File: config.mk
export PLATFORM = asap7
export DESIGN_NAME = bcd_to_bin_seq
export DESIGN_NICKNAME = d
export VERILOG_FILES = /design/src/rtl/bcd_to_bin_seq.sv
export SDC_FILE = /design/constraint.sdc
export NUM_CORES = 1
export LEC_CHECK = 0
export ABC_AREA = 1
export BUFFER_PORTS_ARGS = -buffer_cell BUFx4_ASAP7_75t_R
export CORE_MARGIN = 2.5
export CORE_UTILIZATION = 50
export CORNER = WC
export CTS_BUF_LIST = BUFx16f_ASAP7_75t_R
export DETAILED_ROUTE_END_ITERATION = 16
export GPL_ROUTABILITY_DRIVEN = 0
export PLACE_DENSITY = 0.72
export REMOVE_ABC_BUFFERS = 1
export SYNTH_ARGS = -nofsm -noshare
export SYNTH_HDL_FRONTEND = slang
export SYNTH_SLANG_ARGS = --single-unit
File: constraint.sdc
# times in ps, capacitances in fF
create_clock -name clk -period 574 [get_ports clk]
set_input_delay 28.7 -clock clk [delete_from_list [all_inputs] [get_ports clk]]
set_output_delay 28.7 -clock clk [all_outputs]
set_load 2 [all_outputs]
File: src/rtl/bcd_to_bin_seq.sv
// Sequential packed-BCD to binary converter (reverse double-dabble).
// Shifts one bit per clock into the binary field and corrects every BCD digit with subtract-3.
module bcd_to_bin_seq #(
  parameter int unsigned DIGITS = 4,
  parameter int unsigned BIN_W  = 14
) (
  input  logic                  clk,
  input  logic                  rst,
  input  logic                  start,
  input  logic [4*DIGITS-1:0]   bcd_in,
  output logic                  busy,
  output logic                  done,
  output logic [BIN_W-1:0]      bin_out,
  output logic                  err
);

  localparam int unsigned BcdW  = 4 * DIGITS;
  localparam int unsigned SregW = BcdW + BIN_W;
  localparam int unsigned CntW  = $clog2(BIN_W + 1);

  typedef enum logic [0:0] {StIdle, StShift} state_e;

  state_e             state_q, state_d;
  logic [SregW-1:0]   sreg_q, sreg_d;
  logic [CntW-1:0]    count_q, count_d;
  logic               done_q, done_d;
  logic [BIN_W-1:0]   bin_q, bin_d;
  logic               err_q, err_d;

  logic               bad_digit;
  logic               last_shift;
  logic [SregW-1:0]   dabbled;

  always_comb begin
    bad_digit = 1'b0;
    for (int i = 0; i < int'(DIGITS); i++) begin
      if (bcd_in[4*i +: 4] > 4'd9) bad_digit = 1'b1;
    end
  end

  // Shift right, then pull every digit that reached 8+ back down by 3 (inverse of add-3).
  always_comb begin
    dabbled = sreg_q >> 1;
    for (int i = 0; i < int'(DIGITS); i++) begin
      if (dabbled[BIN_W + 4*i +: 4] >= 4'd8) begin
        dabbled[BIN_W + 4*i +: 4] = dabbled[BIN_W + 4*i +: 4] - 4'd3;
      end
    end
  end

  assign last_shift = (count_q == CntW'(BIN_W - 1));

  always_comb begin
    state_d = state_q;
    sreg_d  = sreg_q;
    count_d = count_q;
    done_d  = 1'b0;
    bin_d   = bin_q;
    err_d   = err_q;
    unique case (state_q)
      StIdle: begin
        if (start) begin
          if (bad_digit) begin
            done_d = 1'b1;
            err_d  = 1'b1;
            bin_d  = '0;
          end else begin
            sreg_d  = {bcd_in, {BIN_W{1'b0}}};
            count_d = '0;
            err_d   = 1'b0;
            state_d = StShift;
          end
        end
      end
      StShift: begin
        sreg_d  = dabbled;
        count_d = count_q + CntW'(1);
        if (last_shift) begin
          bin_d   = dabbled[BIN_W-1:0];
          done_d  = 1'b1;
          state_d = StIdle;
        end
      end
      default: state_d = StIdle;
    endcase
  end

  always_ff @(posedge clk or posedge rst) begin
    if (rst) begin
      state_q <= StIdle;
      sreg_q  <= '0;
      count_q <= '0;
      done_q  <= 1'b0;
      bin_q   <= '0;
      err_q   <= 1'b0;
    end else begin
      state_q <= state_d;
      sreg_q  <= sreg_d;
      count_q <= count_d;
      done_q  <= done_d;
      bin_q   <= bin_d;
      err_q   <= err_d;
    end
  end

  // Valid BCD always drains completely once BIN_W shifts are done.
  always_ff @(posedge clk) begin
    if (!rst && state_q == StShift && last_shift) begin
      assert (dabbled[SregW-1:BIN_W] == '0);
    end
  end

  assign busy    = (state_q == StShift);
  assign done    = done_q;
  assign bin_out = bin_q;
  assign err     = err_q;

endmodule
* Yosys cells after proc, flatten, opt, wreduce, memory -nomap -nowiden
Cells that the tools add are included.
W data, S select, Z words.
** Operators by class
- $add $sub $neg :: 5
- Order comparisons :: 8
- Equality and inequality tests :: 5
- Multiplexer cells :: 26
- Bitwise gates (word level) :: 1
- Reductions and logical operators :: 3
** Operators with widths (count)
- $mux W30 :: 2
- $pmux W30 S2 :: 1
- $mux W14 :: 3
- $pmux W14 S2 :: 1
- $mux W4 :: 6
- $gt A4 B4 Y1 const B :: 4
- $ge A4 B4 Y1 const B :: 3
- $sub A4 B2 Y4 const B :: 3
- $mux W1 :: 10
- $pmux W4 S2 :: 1
- $ne A2 B2 Y1 const B :: 3
- $add A4 B1 Y4 const B :: 1
- $eq A4 B4 Y1 const B :: 1
- $ge A3 B4 Y1 const B :: 1
- $pmux W1 S2 :: 2
- $reduce_and A2 Y1 :: 2
- $sub A3 B2 Y4 const B :: 1
- $reduce_and A3 Y1 :: 1
- $ne A2 B1 Y1 const B :: 1
- $not A1 Y1 :: 1
** Word-level totals
- Bits in registers :: 51
- Input port bits :: 19
- Word-level logic and storage cells :: 54

* Logic depth before layout (Yosys ltp)
Gate-level depths: netlist of the first run.
- Depth in word-level cells :: 8
- Mapped depth :: 7
- Depth with buffers taken out :: 6

* Worst setup path after synthesis of the first run
Ideal clock, no wire load.
- Kind :: flip-flop to flip-flop
- Start point :: register count_q[0]
- End point :: register done_q, in the netlist done
- Setup time :: 42.7 ps
- Arrival time :: 325.7 ps
- Data required time :: 531.3 ps
- Slack :: 205.6 ps
- Cell stages (with the launch flop) :: 6
- Path buffers :: 1
- Period minus slack after synthesis :: 368.4 ps
- Cells stage by stage :: DFFASRHQNx1 INVx1 NAND2x1 OR3x1 OAI21x1 BUFx3
** On the way
- Cells in the longest elaborated chain, start to end :: 3
** RTL lines
- start, declared :: line 25 : logic [CntW-1:0] count_q, count_d;
- start signal, assigned :: line 99 : count_q <= count_d;
- $eq A4 B4 Y1 :: line 51 : assign last_shift = (count_q == CntW'(BIN_W - 1));
- $mux W1 :: line 78 : if (last_shift) begin
- $pmux W1 S2 :: line 60 : unique case (state_q)
- net done_d :: line 26 : logic done_q, done_d;
- end signal, assigned :: line 100 : done_q <= done_d;
- end, declared :: line 26
The timed path passes the listed nets, and every way through them passes these cells.
A chain may end at the register's enable or synchronous reset.

* Worst setup path in the final report of the first run
- Start point :: register count_q[0]
- End point :: register bin_q[11], in the netlist bin_out[11]
** On the way
- Cells in the longest elaborated chain, start to end :: 3
** RTL lines
- $eq A4 B4 Y1 :: line 51
- $ne A2 B1 Y1 (no line)
- $reduce_and A3 Y1 (no line)
- end signal, assigned :: line 101 : bin_q <= bin_d;
- end, declared :: line 27 : logic [BIN_W-1:0] bin_q, bin_d;
No other way between the ends.

==> results of run 1 <==
worst max path at each step:
stage	startpoint	endpoint	slack, ps	cells after the start
finish	count_q[0]$_DFFE_PP0P_	bin_out[11]$_DFFE_PP0P_	128	5
global placement	busy$_DFF_PP0_	bin_out[10]$_DFFE_PP0P_	145	4
CTS	count_q[0]$_DFFE_PP0P_	bin_out[11]$_DFFE_PP0P_	130	5
floorplan	busy$_DFF_PP0_	count_q[2]$_DFFE_PP0P_	-87	4
global route	count_q[0]$_DFFE_PP0P_	bin_out[11]$_DFFE_PP0P_	107	5
detailed placement	count_q[0]$_DFFE_PP0P_	bin_out[11]$_DFFE_PP0P_	129	5
report_power, final:
part	total, mW	internal, mW	switching (mW)
combinational	0.173	0.0720	0.100
clock	0.0769	0.0479	0.0289
sequential	0.141	0.113	0.0283
total	0.391	0.233	0.158
through the flow:
step / utilization [%] / power, mW / TNS (ps) / worst slack (ps)
3_3_place_gp: 60.49 / 0.3141 / 0 / 144.8
4_1_cts: 62.81 / 0.3940 / 0 / 129.9
5_1_grt: 62.81 / 0.4088 / 0 / 107.1
3_5_place_dp: 60.49 / 0.3168 / 0 / 129.0
6_report: 62.81 / 0.3911 / 0 / 127.7
2_1_floorplan: - / 0.2790 / -1988 / -87.10
cell families (layout without fill, tap and decap cells):
logic type	after synthesis	in the layout	share of synthesized area, %
AO/OA/AOI/OAI	71	71	20.95
buffers and inverters	51	88	7.417
AND/OR/NAND/NOR	95	95	22.66
other	1	50	0.1118
XOR/XNOR	1	1	0.4100
flip-flops	50	50	48.45
sequential cells by signal (all words and copies together), names as in the netlist:
register  cells
busy          1
err           1
count_q       4
done          1
sreg_q       29
bin_out      14
cell usage in the layout (no fill, tap or decap), types with 6 or more instances in the layout:
| master | synthesis | routed |
|---|---|---|
| DFFASRHQNx1 | 50 | 50 |
| TIEHIx1 | 1 | 50 |
| OAI21x1 | 45 | 45 |
| NAND2x1 | 42 | 42 |
| INVx1 | 38 | 38 |
| BUFx4 | 0 | 35 |
| AOI21x1 | 18 | 18 |
| OR4x1 | 14 | 14 |
| OR2x2 | 12 | 12 |
| NOR2x1 | 8 | 8 |
| AND3x1 | 6 | 6 |
worst min-delay path, cell delays in order:
cell     delay [ps]
BUFx4            34
AOI21x1          17
NAND2x1          13
per-layer routing:
metal  vias up  global-route usage [%]  part of all wire [%]
M7           -                       0                     0
M5           0                   1.291                   3.4
M4          20                   1.921                   8.3
M1         989                       -                     -
M3         107                   8.313                    47
M6           0                       0                     0
M2        1353                   10.25                    41
final cells by class:
class                      count  area [µm²]  share of cell area, %
sequential                    50       18.95                  39.68
multi-input combinational    167       17.22                  36.05
timing repair buffer          40       3.951                  8.272
tie                           50       2.187                  4.579
tap                           64       1.866                  3.907
inverter                      40       1.823                  3.816
clock buffer                   5       1.604                  3.358
clock inverter                 3      0.1604                 0.3358
==> results.md, run 1 <==
- Outcome: completed
- Max Cap Viol: 0
- Area grow syn2layout: 22.10%
- WL/cell: 1.630 µm
- Final wirelength: 683 µm
- Area of the mapped netlist: approximately 40 µm²
- Synth Register Bits: 50
- R2R Path Start: count_q[0]$_DFFE_PP0P_
- Drt first pass iters: 4
- Worst-Margin Slew: 233.6 ps
- Number of global-route vias before repair: 2407
- Hold Crit Class: in2reg
- Initial core utilization: just over 50%
- Sequential-to-total area share from yosys stat: 48.45%
- RSZ-0062 raised after global routing: false
- Cell variety after synth: 27
- Global route overflow: 0
- # fillers: 419
- Period minus WS final: 446.3 ps
- Placed Area: around 46 µm²
- CP Capture Type: flop
- Placed cells: 411
- Core Region: 76.05 µm²
- Clock latency on the worst-skew pair: about 57 ps
- Final net count: 373
- Clock sink total: 50
- DRC: 0
- Worst EP arrival: 465 ps
- Die footprint: 191.7 µm²
- DRT M2 WL: 281 µm
- Post-cts sizing count: 0
- CTS Buffer Depth: 2
- FF-to-FF path depth: 5
- Total clock buffers created by CTS: 5
- IR drop worst, VDD: 2.533 mV
- Hold_buf cts: 0
- Crit path max fanout: 15
- Synth warnings: 1
- Async SR Flop Fraction: between 90% and 100%
- Hold_ws: 15.88 ps
- Via count: 2469
- Pwr/cell area: slightly above 8000 nW/µm²
- N_diodes: 0
- Die Ht: 13.85 µm
- Share of the synthesized area in the top cell type: 48.45%
- Fin Clk Skew: a little under 4 ps
- HPWL Detailed: 532.4 µm
- Syn Area/Cell: roughly 0.15 µm²
- M4 routed WL: 57 µm
- Root Driver: BUFx16f
- Final hold vios: 0
- Top cell by count, worst path: OAI21x1
- Crit-path cells: INVx1 -> NAND2x1 -> OR3x1 -> OAI21x1 -> OAI21x1
- FF-to-FF setup slack: 128 ps
- Slew headroom: 26.99%
- Dominant synthesized flop cell: DFFASRHQNx1
- Largest area contributor in the netlist: DFFASRHQNx1
- I/O pins: 36
- Routed vias/inst: about 5.9
- Hold Path Origin: bcd_in[4]
- DRT iter0 DRCs: 77
- Critical path's top delay family: simple AND/OR/NAND/NOR gates
- Final period utilization: between 70 and 80%
- Worst hold stages: 3
- Post-route cell area: ~48 µm²
- Die width: about 14 µm
- Reg clk slew, reported paths: 17 ps
- Non-Filler Instances: 419
- Cell at the slowest stage of the critical path: DFFASRHQNx1
- Largest net degree at the start of global routing: 38
- Setup crit start kind: flop
- LEAKAGE: 486.0 nW
- CP peak stage delay: 109 ps
- Post-route antenna net violation count: 0
- Port-buffer cells: 35
- Global-route wire length before repair: 1143 µm
- Setup CP Type: reg2reg
- Global-route usage over all layers: 4.456%
- Required @ worst endpoint: 593 ps
- Post-Synthesis Cells: 269
- FP Rows: 32
- CTS tree: built
- Final slew viol count: 0
- Most frequent cells after synthesis: DFFASRHQNx1 (50), OAI21x1 (45), NAND2x1 (42)
- Worst r2r dst: bin_out[11]$_DFFE_PP0P_
- Ranking of synthesized cells by area: DFFASRHQNx1 (48%), OAI21x1 (13%), NAND2x1 (9.4%), AOI21x1 (5.4%), INVx1 (4.2%)
- Hold Path End: sreg_q[18]$_DFFE_PP0P_
- Final setup fails: 0
- Highest clock rate: roughly 2200 MHz
- H-tree depth: 2
- Routed wl M3: 321 µm
- WP buf/inv: 1
- Count leader, synth: DFFASRHQNx1
- Share of post-route cells with drive strength above 1: 20.56%
- Post-CTS Setup Inserts: 0
Power figures use the tool's default switching activity.
==> run 2: changes to the inputs <==
ABC_AREA = 0   (was 1)
PLACE_DENSITY = 0.75   (was 0.72)
clock period = 400 ps   (was 574 ps; I/O delays follow)
==> run 2 against run 1 <==
Via count down 9.6%. Routed wire length down 7.8%. Synthesized area down 11%. Non-clock buffer count up 8.
==> results.md, run 2 <==
- Sequential-to-total area share from yosys stat: 54.26%
- N_diodes: 0
- Die width: 13.36 µm
- Clock sink total: 50
- Die footprint: approximately 180 µm²
- Final hold vios: 0
- Global-route wire length before repair: 1033 µm
- Post-cts sizing count: 0
- Via count: 2233
- WP buf/inv: 3
- Max Cap Viol: 0
- Post-route antenna net violation count: 0
- CTS tree: built
- Sum Neg Setup Slack: 0 ps
- Fin Clk Skew: 3.539 ps
- CP Capture Type: output pin
- Dominant synthesized flop cell: DFFASRHQNx1
- H-tree depth: 2
- Period minus WS final: 377.5 ps
- Hold_ws: 7.323 ps
- Routed vias/inst: 6.272
- Routed wl M3: ~300 µm
- Synth Register Bits: 50
- Syn Area/Cell: ~0.17 µm²
- Core Region: 67.36 µm²
- Async SR Flop Fraction: 100.0%
- Cell variety after synth: 32
- Post-CTS Setup Inserts: 0
- Largest register FFs: 29
- Highest clock rate: 2649 MHz
- Root Driver: BUFx16f
- Slew headroom: between 40% and 50%
- Cell at the slowest stage of the critical path: DFFASRHQNx1
- Final wirelength: 630 µm
- Reg clk slew, reported paths: between 15 and 20 ps
- Initial core utilization: ~52%
- Ranking of synthesized cells by area: DFFASRHQNx1 (54%), OAI22x1 (11%), INVx1 (5.4%), AO222x2 (4.5%), OA21x2 (3.8%)
- Final slew viol count: 0
- Largest register by flop count: sreg_q
- Final setup fails: 0
- Clock latency on the worst-skew pair: 56 ps
- Number of global-route vias before repair: 2069
- CTS Buffer Depth: 2
- Post-Synthesis Cells: 204
- Share of the synthesized area in the top cell type: 54.26%
- Crit-path cells: INVx1 -> BUFx2 -> BUFx4
- Most frequent cells in the layout: DFFASRHQNx1 (50), TIEHIx1 (50), INVx1 (42)
- Area grow syn2layout: 25.58%
- HPWL Detailed: 477.3 µm
- Worst hold stages: 2
- Hold_buf cts: 0
- M4 routed WL: 73 µm
- Share of post-route cells with drive strength above 1: 32.43%
- Worst-Margin Slew: 168.2 ps
- Hold Crit Class: in2reg
- Outcome: completed
- Worst EP arrival: 357 ps
- Setup CP Type: reg2out
- WL/cell: 1.770 µm
- Pwr/cell area: ~14000 nW/µm²
- Final period utilization: 94.36%
- IR drop worst, VDD: 4.339 mV
- I/O pins: 36
- DRT M2 WL: 233 µm
- Drt first pass iters: 4
- Final net count: around 320
- Most frequent cells after synthesis: DFFASRHQNx1 (50), INVx1 (43), OAI22x1 (27)
- Global route overflow: 0
- FP Rows: 30
- Area of the mapped netlist: 34.93 µm²
- DRT iter0 DRCs: 93
- Required @ worst endpoint: 380 ps
- CP peak stage delay: 123 ps
- Critical path depth: 3
- Largest area contributor in the netlist: DFFASRHQNx1
- Crit path max fanout: 13
- Die Ht: 13.36 µm
- Critical path's top delay family: buffers and inverters
- Largest net degree at the start of global routing: 27
- Setup crit start kind: flop
- LEAKAGE: 441.4 nW
- Synth warnings: 1
- FF-to-FF path depth: 5
- Count leader, synth: DFFASRHQNx1
- Global-route usage over all layers: 4.392%
- RSZ-0062 raised after global routing: false
- Total clock buffers created by CTS: 5
- Port-buffer cells: 35
- DRC: 0
[run 2: worst paths after layout]
path,startpoint,end,slack [ps]
setup / recovery,busy$_DFF_PP0_,busy,23
hold / removal,bcd_in[15],sreg_q[29]$_DFFE_PP0P_,7
setup reg to reg,busy$_DFF_PP0_,bin_out[4]$_DFFE_PP0P_,45
hold reg to reg,sreg_q[29]$_DFFE_PP0P_,sreg_q[28]$_DFFE_PP0P_,83
max in group asynchronous,rst,sreg_q[6]$_DFFE_PP0P_,246
min in group asynchronous,rst,bin_out[9]$_DFFE_PP0P_,17
[run 2: worst register-to-register path: stages, from the launching register on]
cell	delay, ps
DFFASRHQNx1	118
NOR2x1	42
AND4x1	38
AO21x1	34
BUFx3	51
OAI22x1	37
[run 2: cells by family (layout without fill, tap and decap cells)]
kind of cell              after synthesis  in the layout  synth area share, %
buffers and inverters                  55             98                9.265
xor gates and xnor gates               10             10                4.591
AOI/OAI and AO/OA                      66             66                25.58
and+or+nand+nor                        22             22                6.177
DFF                                    50             50                54.26
other                                   1             50               0.1252
[run 2: cell type report]
type                    count  area (µm²)
repair buffers             48       4.651
clock buffers               5       1.604
flip-flops and latches     50       18.95
multi-input cells          98       12.70
well taps                  60       1.750
tie cells                  50       2.187
clock inverters             2      0.1312
fillers                   355       23.49
inverters                  43       1.895
[run 2: report_power, final]
group	leakage, nW	internal, mW	switching [mW]	total, mW
Sequential	106	0.177	0.0572	0.235
Combinational	298	0.141	0.108	0.249
Clock	37.1	0.0687	0.0412	0.110
Total	441	0.387	0.206	0.594
[run 2: layer usage]
metal	vias up	share of wire, %	GRT usage, %
M7	-	0	0
M6	0	0	0
M1	838	-	-
M2	1248	37	9.635
M5	0	3.3	1.357
M4	21	12	2.286
M3	126	48	8.219
[run 2: through the flow]
stage / total power, mW / setup slack [ps] / utilization, % / cell area [µm²] / std cells
finish: 0.5937 / 22.55 / 65.13 / 43.87 / 356
detailed placement: 0.4863 / 47.87 / 62.55 / 42.14 / 349
global route: 0.6164 / 7.819 / 65.13 / 43.87 / 356
floorplan: 0.4258 / -144.5 / - / 35.72 / 241
global placement: 0.4825 / 50.63 / 62.55 / 42.14 / 349
CTS: 0.5969 / 23.26 / 65.13 / 43.87 / 356
==> run 3: changes to the inputs <==
--- a/config.mk
+++ b/config.mk
@@ -7,4 +7,5 @@
 export LEC_CHECK = 0
-export ABC_AREA = 0
+export ABC_AREA = 1
 export BUFFER_PORTS_ARGS = -buffer_cell BUFx4_ASAP7_75t_R
+export CAP_MARGIN = 15
 export CORE_MARGIN = 2.5
@@ -15,3 +16,3 @@
 export GPL_ROUTABILITY_DRIVEN = 0
-export PLACE_DENSITY = 0.75
+export PLACE_DENSITY = 0.74
 export REMOVE_ABC_BUFFERS = 1
==> constraint.sdc (replaced) <==
# times in ps, capacitances in fF
create_clock -name clk -period 400 [get_ports clk]
set_input_delay 60 -clock clk [delete_from_list [all_inputs] [get_ports clk]]
set_output_delay 60 -clock clk [all_outputs]
set_load 2 [all_outputs]
==> run 3 against run 2 <==
Combinational power is 4% higher. Clock-buffer cell count unchanged. Non-clock buffer count unchanged. Maximum frequency increased by 1.5%. Sequential share of layout area down 4.2 points. Cell area up 11%. Clock power about the same. Critical path depth stayed put. First-iteration DRC count fell by 25%. Die area increased by 7.4%. Global-route usage is 0.085 points higher.
==> results.md, run 3 (synthesis results as in run 1) <==
- Outcome: completed
- Root Driver: BUFx16f
- DRT iter0 DRCs: 70
- FP Rows: 32
- Most frequent cells in the layout: DFFASRHQNx1 (50), TIEHIx1 (50), OAI21x1 (45)
- CTS tree: built
- IR drop worst, VDD: 3.908 mV
- Via count: roughly 2.5k
- HPWL Detailed: 532.6 µm
- Worst EP arrival: 312 ps
- Highest clock rate: roughly 2700 MHz
- Total Power: 572.7 µW
- Global route overflow: 0
- Fin Clk Skew: 3.102 ps
- Die Ht: approximately 14 µm
- Largest register FFs: 29
- Initial core utilization: about half
- Max Cap Viol: 0
- Hold_buf cts: 0
- Clock sink total: 50
- Drt first pass iters: 4
- Die footprint: 191.7 µm²
- Final slew viol count: 0
- Total clock buffers created by CTS: 5
- Core Region: 76.05 µm²
- Largest register by flop count: sreg_q
- Setup crit start kind: flop
- Final period utilization: 92.97%
- Global-route usage over all layers: 4.477%
- Slew headroom: 54.73%
- Cell at the slowest stage of the critical path: DFFASRHQNx1
- Die width: 13.85 µm
- LEAKAGE: roughly 510 nW
- FF-to-FF path depth: 5
- Hold Crit Class: in2reg
- Required @ worst endpoint: between 300 and 400 ps
- Final setup fails: 0
- RSZ-0062 raised after global routing: false
- WL/cell: 1.588 µm
- Global-route wire length before repair: 1159 µm
- Worst hold stages: 3
- Port-buffer cells: 35
- Share of post-route cells with drive strength above 1: between 20% and 30%
- Crit-path cells: INVx2 -> BUFx3 -> BUFx4
- Post-cts sizing count: 0
- Area grow syn2layout: 24.30%
- Final net count: 381
- Final wirelength: 678 µm
- Pwr/cell area: 11780 nW/µm²
- Crit path max fanout: 15
- Setup CP Type: reg2out
- I/O pins: 36
- WP buf/inv: 3
- CTS Buffer Depth: 2
- N_diodes: 0
- Sum Neg Setup Slack: 0 ps
- Worst-Margin Slew: 144.9 ps
- Period minus WS final: 371.9 ps
- Largest net degree at the start of global routing: 32
- CP peak stage delay: 112 ps
- H-tree depth: 2
- Number of global-route vias before repair: ~2.4k
- Reg clk slew, reported paths: between 15 and 20 ps
- CP Capture Type: output pin
- Post-route antenna net violation count: 0
- DRC: 0
- Critical path depth: 3
- Clock latency on the worst-skew pair: 56 ps
- Routed vias/inst: ~5.9
- Final hold vios: 0
- Critical path's top delay family: buffers and inverters
run 3: per-stage QoR:
step	hold slack [ps]	util, %	worst slack, ps	instance area (µm²)	instances
after floorplan	68.58	-	-261.1	40.17	307
after global placement	82.23	61.29	16.69	46.61	417
after detailed placement	82.60	61.29	2.816	46.61	417
after CTS	46.82	63.65	0.8557	48.41	425
after global routing	47.02	63.94	14.36	48.62	427
final	46.92	63.94	28.11	48.62	427
run 3: worst paths after layout:
kind / from / to / slack, ps
worst min-delay path: bcd_in[4] / sreg_q[18]$_DFFE_PP0P_ / 47
worst max register to register: busy$_DFF_PP0_ / bin_out[10]$_DFFE_PP0P_ / 35
min in group asynchronous: rst / sreg_q[15]$_DFFE_PP0P_ / 51
worst max-delay path: busy$_DFF_PP0_ / busy / 28
max in group asynchronous: rst / done$_DFF_PP0_ / 235
worst min register to register: bin_out[4]$_DFFE_PP0P_ / bin_out[4]$_DFFE_PP0P_ / 81
run 3: worst min-delay path: cells and delay by family:
| family | cells | cell delay (ps) |
|---|---|---|
| AND/OR/NAND/NOR | 1 | 13 |
| buffers and inverters | 1 | 34 |
| AO/OA/AOI/OAI | 1 | 17 |
run 3: routing by layer:
layer	vias to the layer above	GRT usage, %	routed length (µm)
M1	1005	-	-
M7	-	0	0
M3	98	8.885	341
M2	1393	9.920	270
M5	0	0.7702	11
M4	17	2.166	55
M6	0	0	0
run 3: timing repair:
| action | 4_1_cts | 5_1_grt |
|---|---|---|
| endpoints found under the hold margin | 0 | 0 |
| setup buffers | 0 | 2 |
| endpoints found under the setup margin | 0 | 14 |
run 3: layout make-up:
class | instances | area (µm²)
Clock buffer | 5 | 1.604
Clock inverter | 3 | 0.1895
Fill cell | 413 | 27.43
Inverter | 40 | 1.823
Multi-Input combinational cell | 167 | 17.22
Sequential cell | 50 | 18.95
Tap cell | 64 | 1.866
Tie cell | 50 | 2.187
Timing Repair Buffer | 48 | 4.782
run 3: report_power, final:
group / total (mW) / leakage, nW / switching, mW / internal, mW
Combinational: 0.258 / 365 / 0.147 / 0.111
Clock: 0.112 / 37.8 / 0.0430 / 0.0693
Sequential: 0.202 / 104 / 0.0397 / 0.162
Total: 0.573 / 507 / 0.229 / 0.343
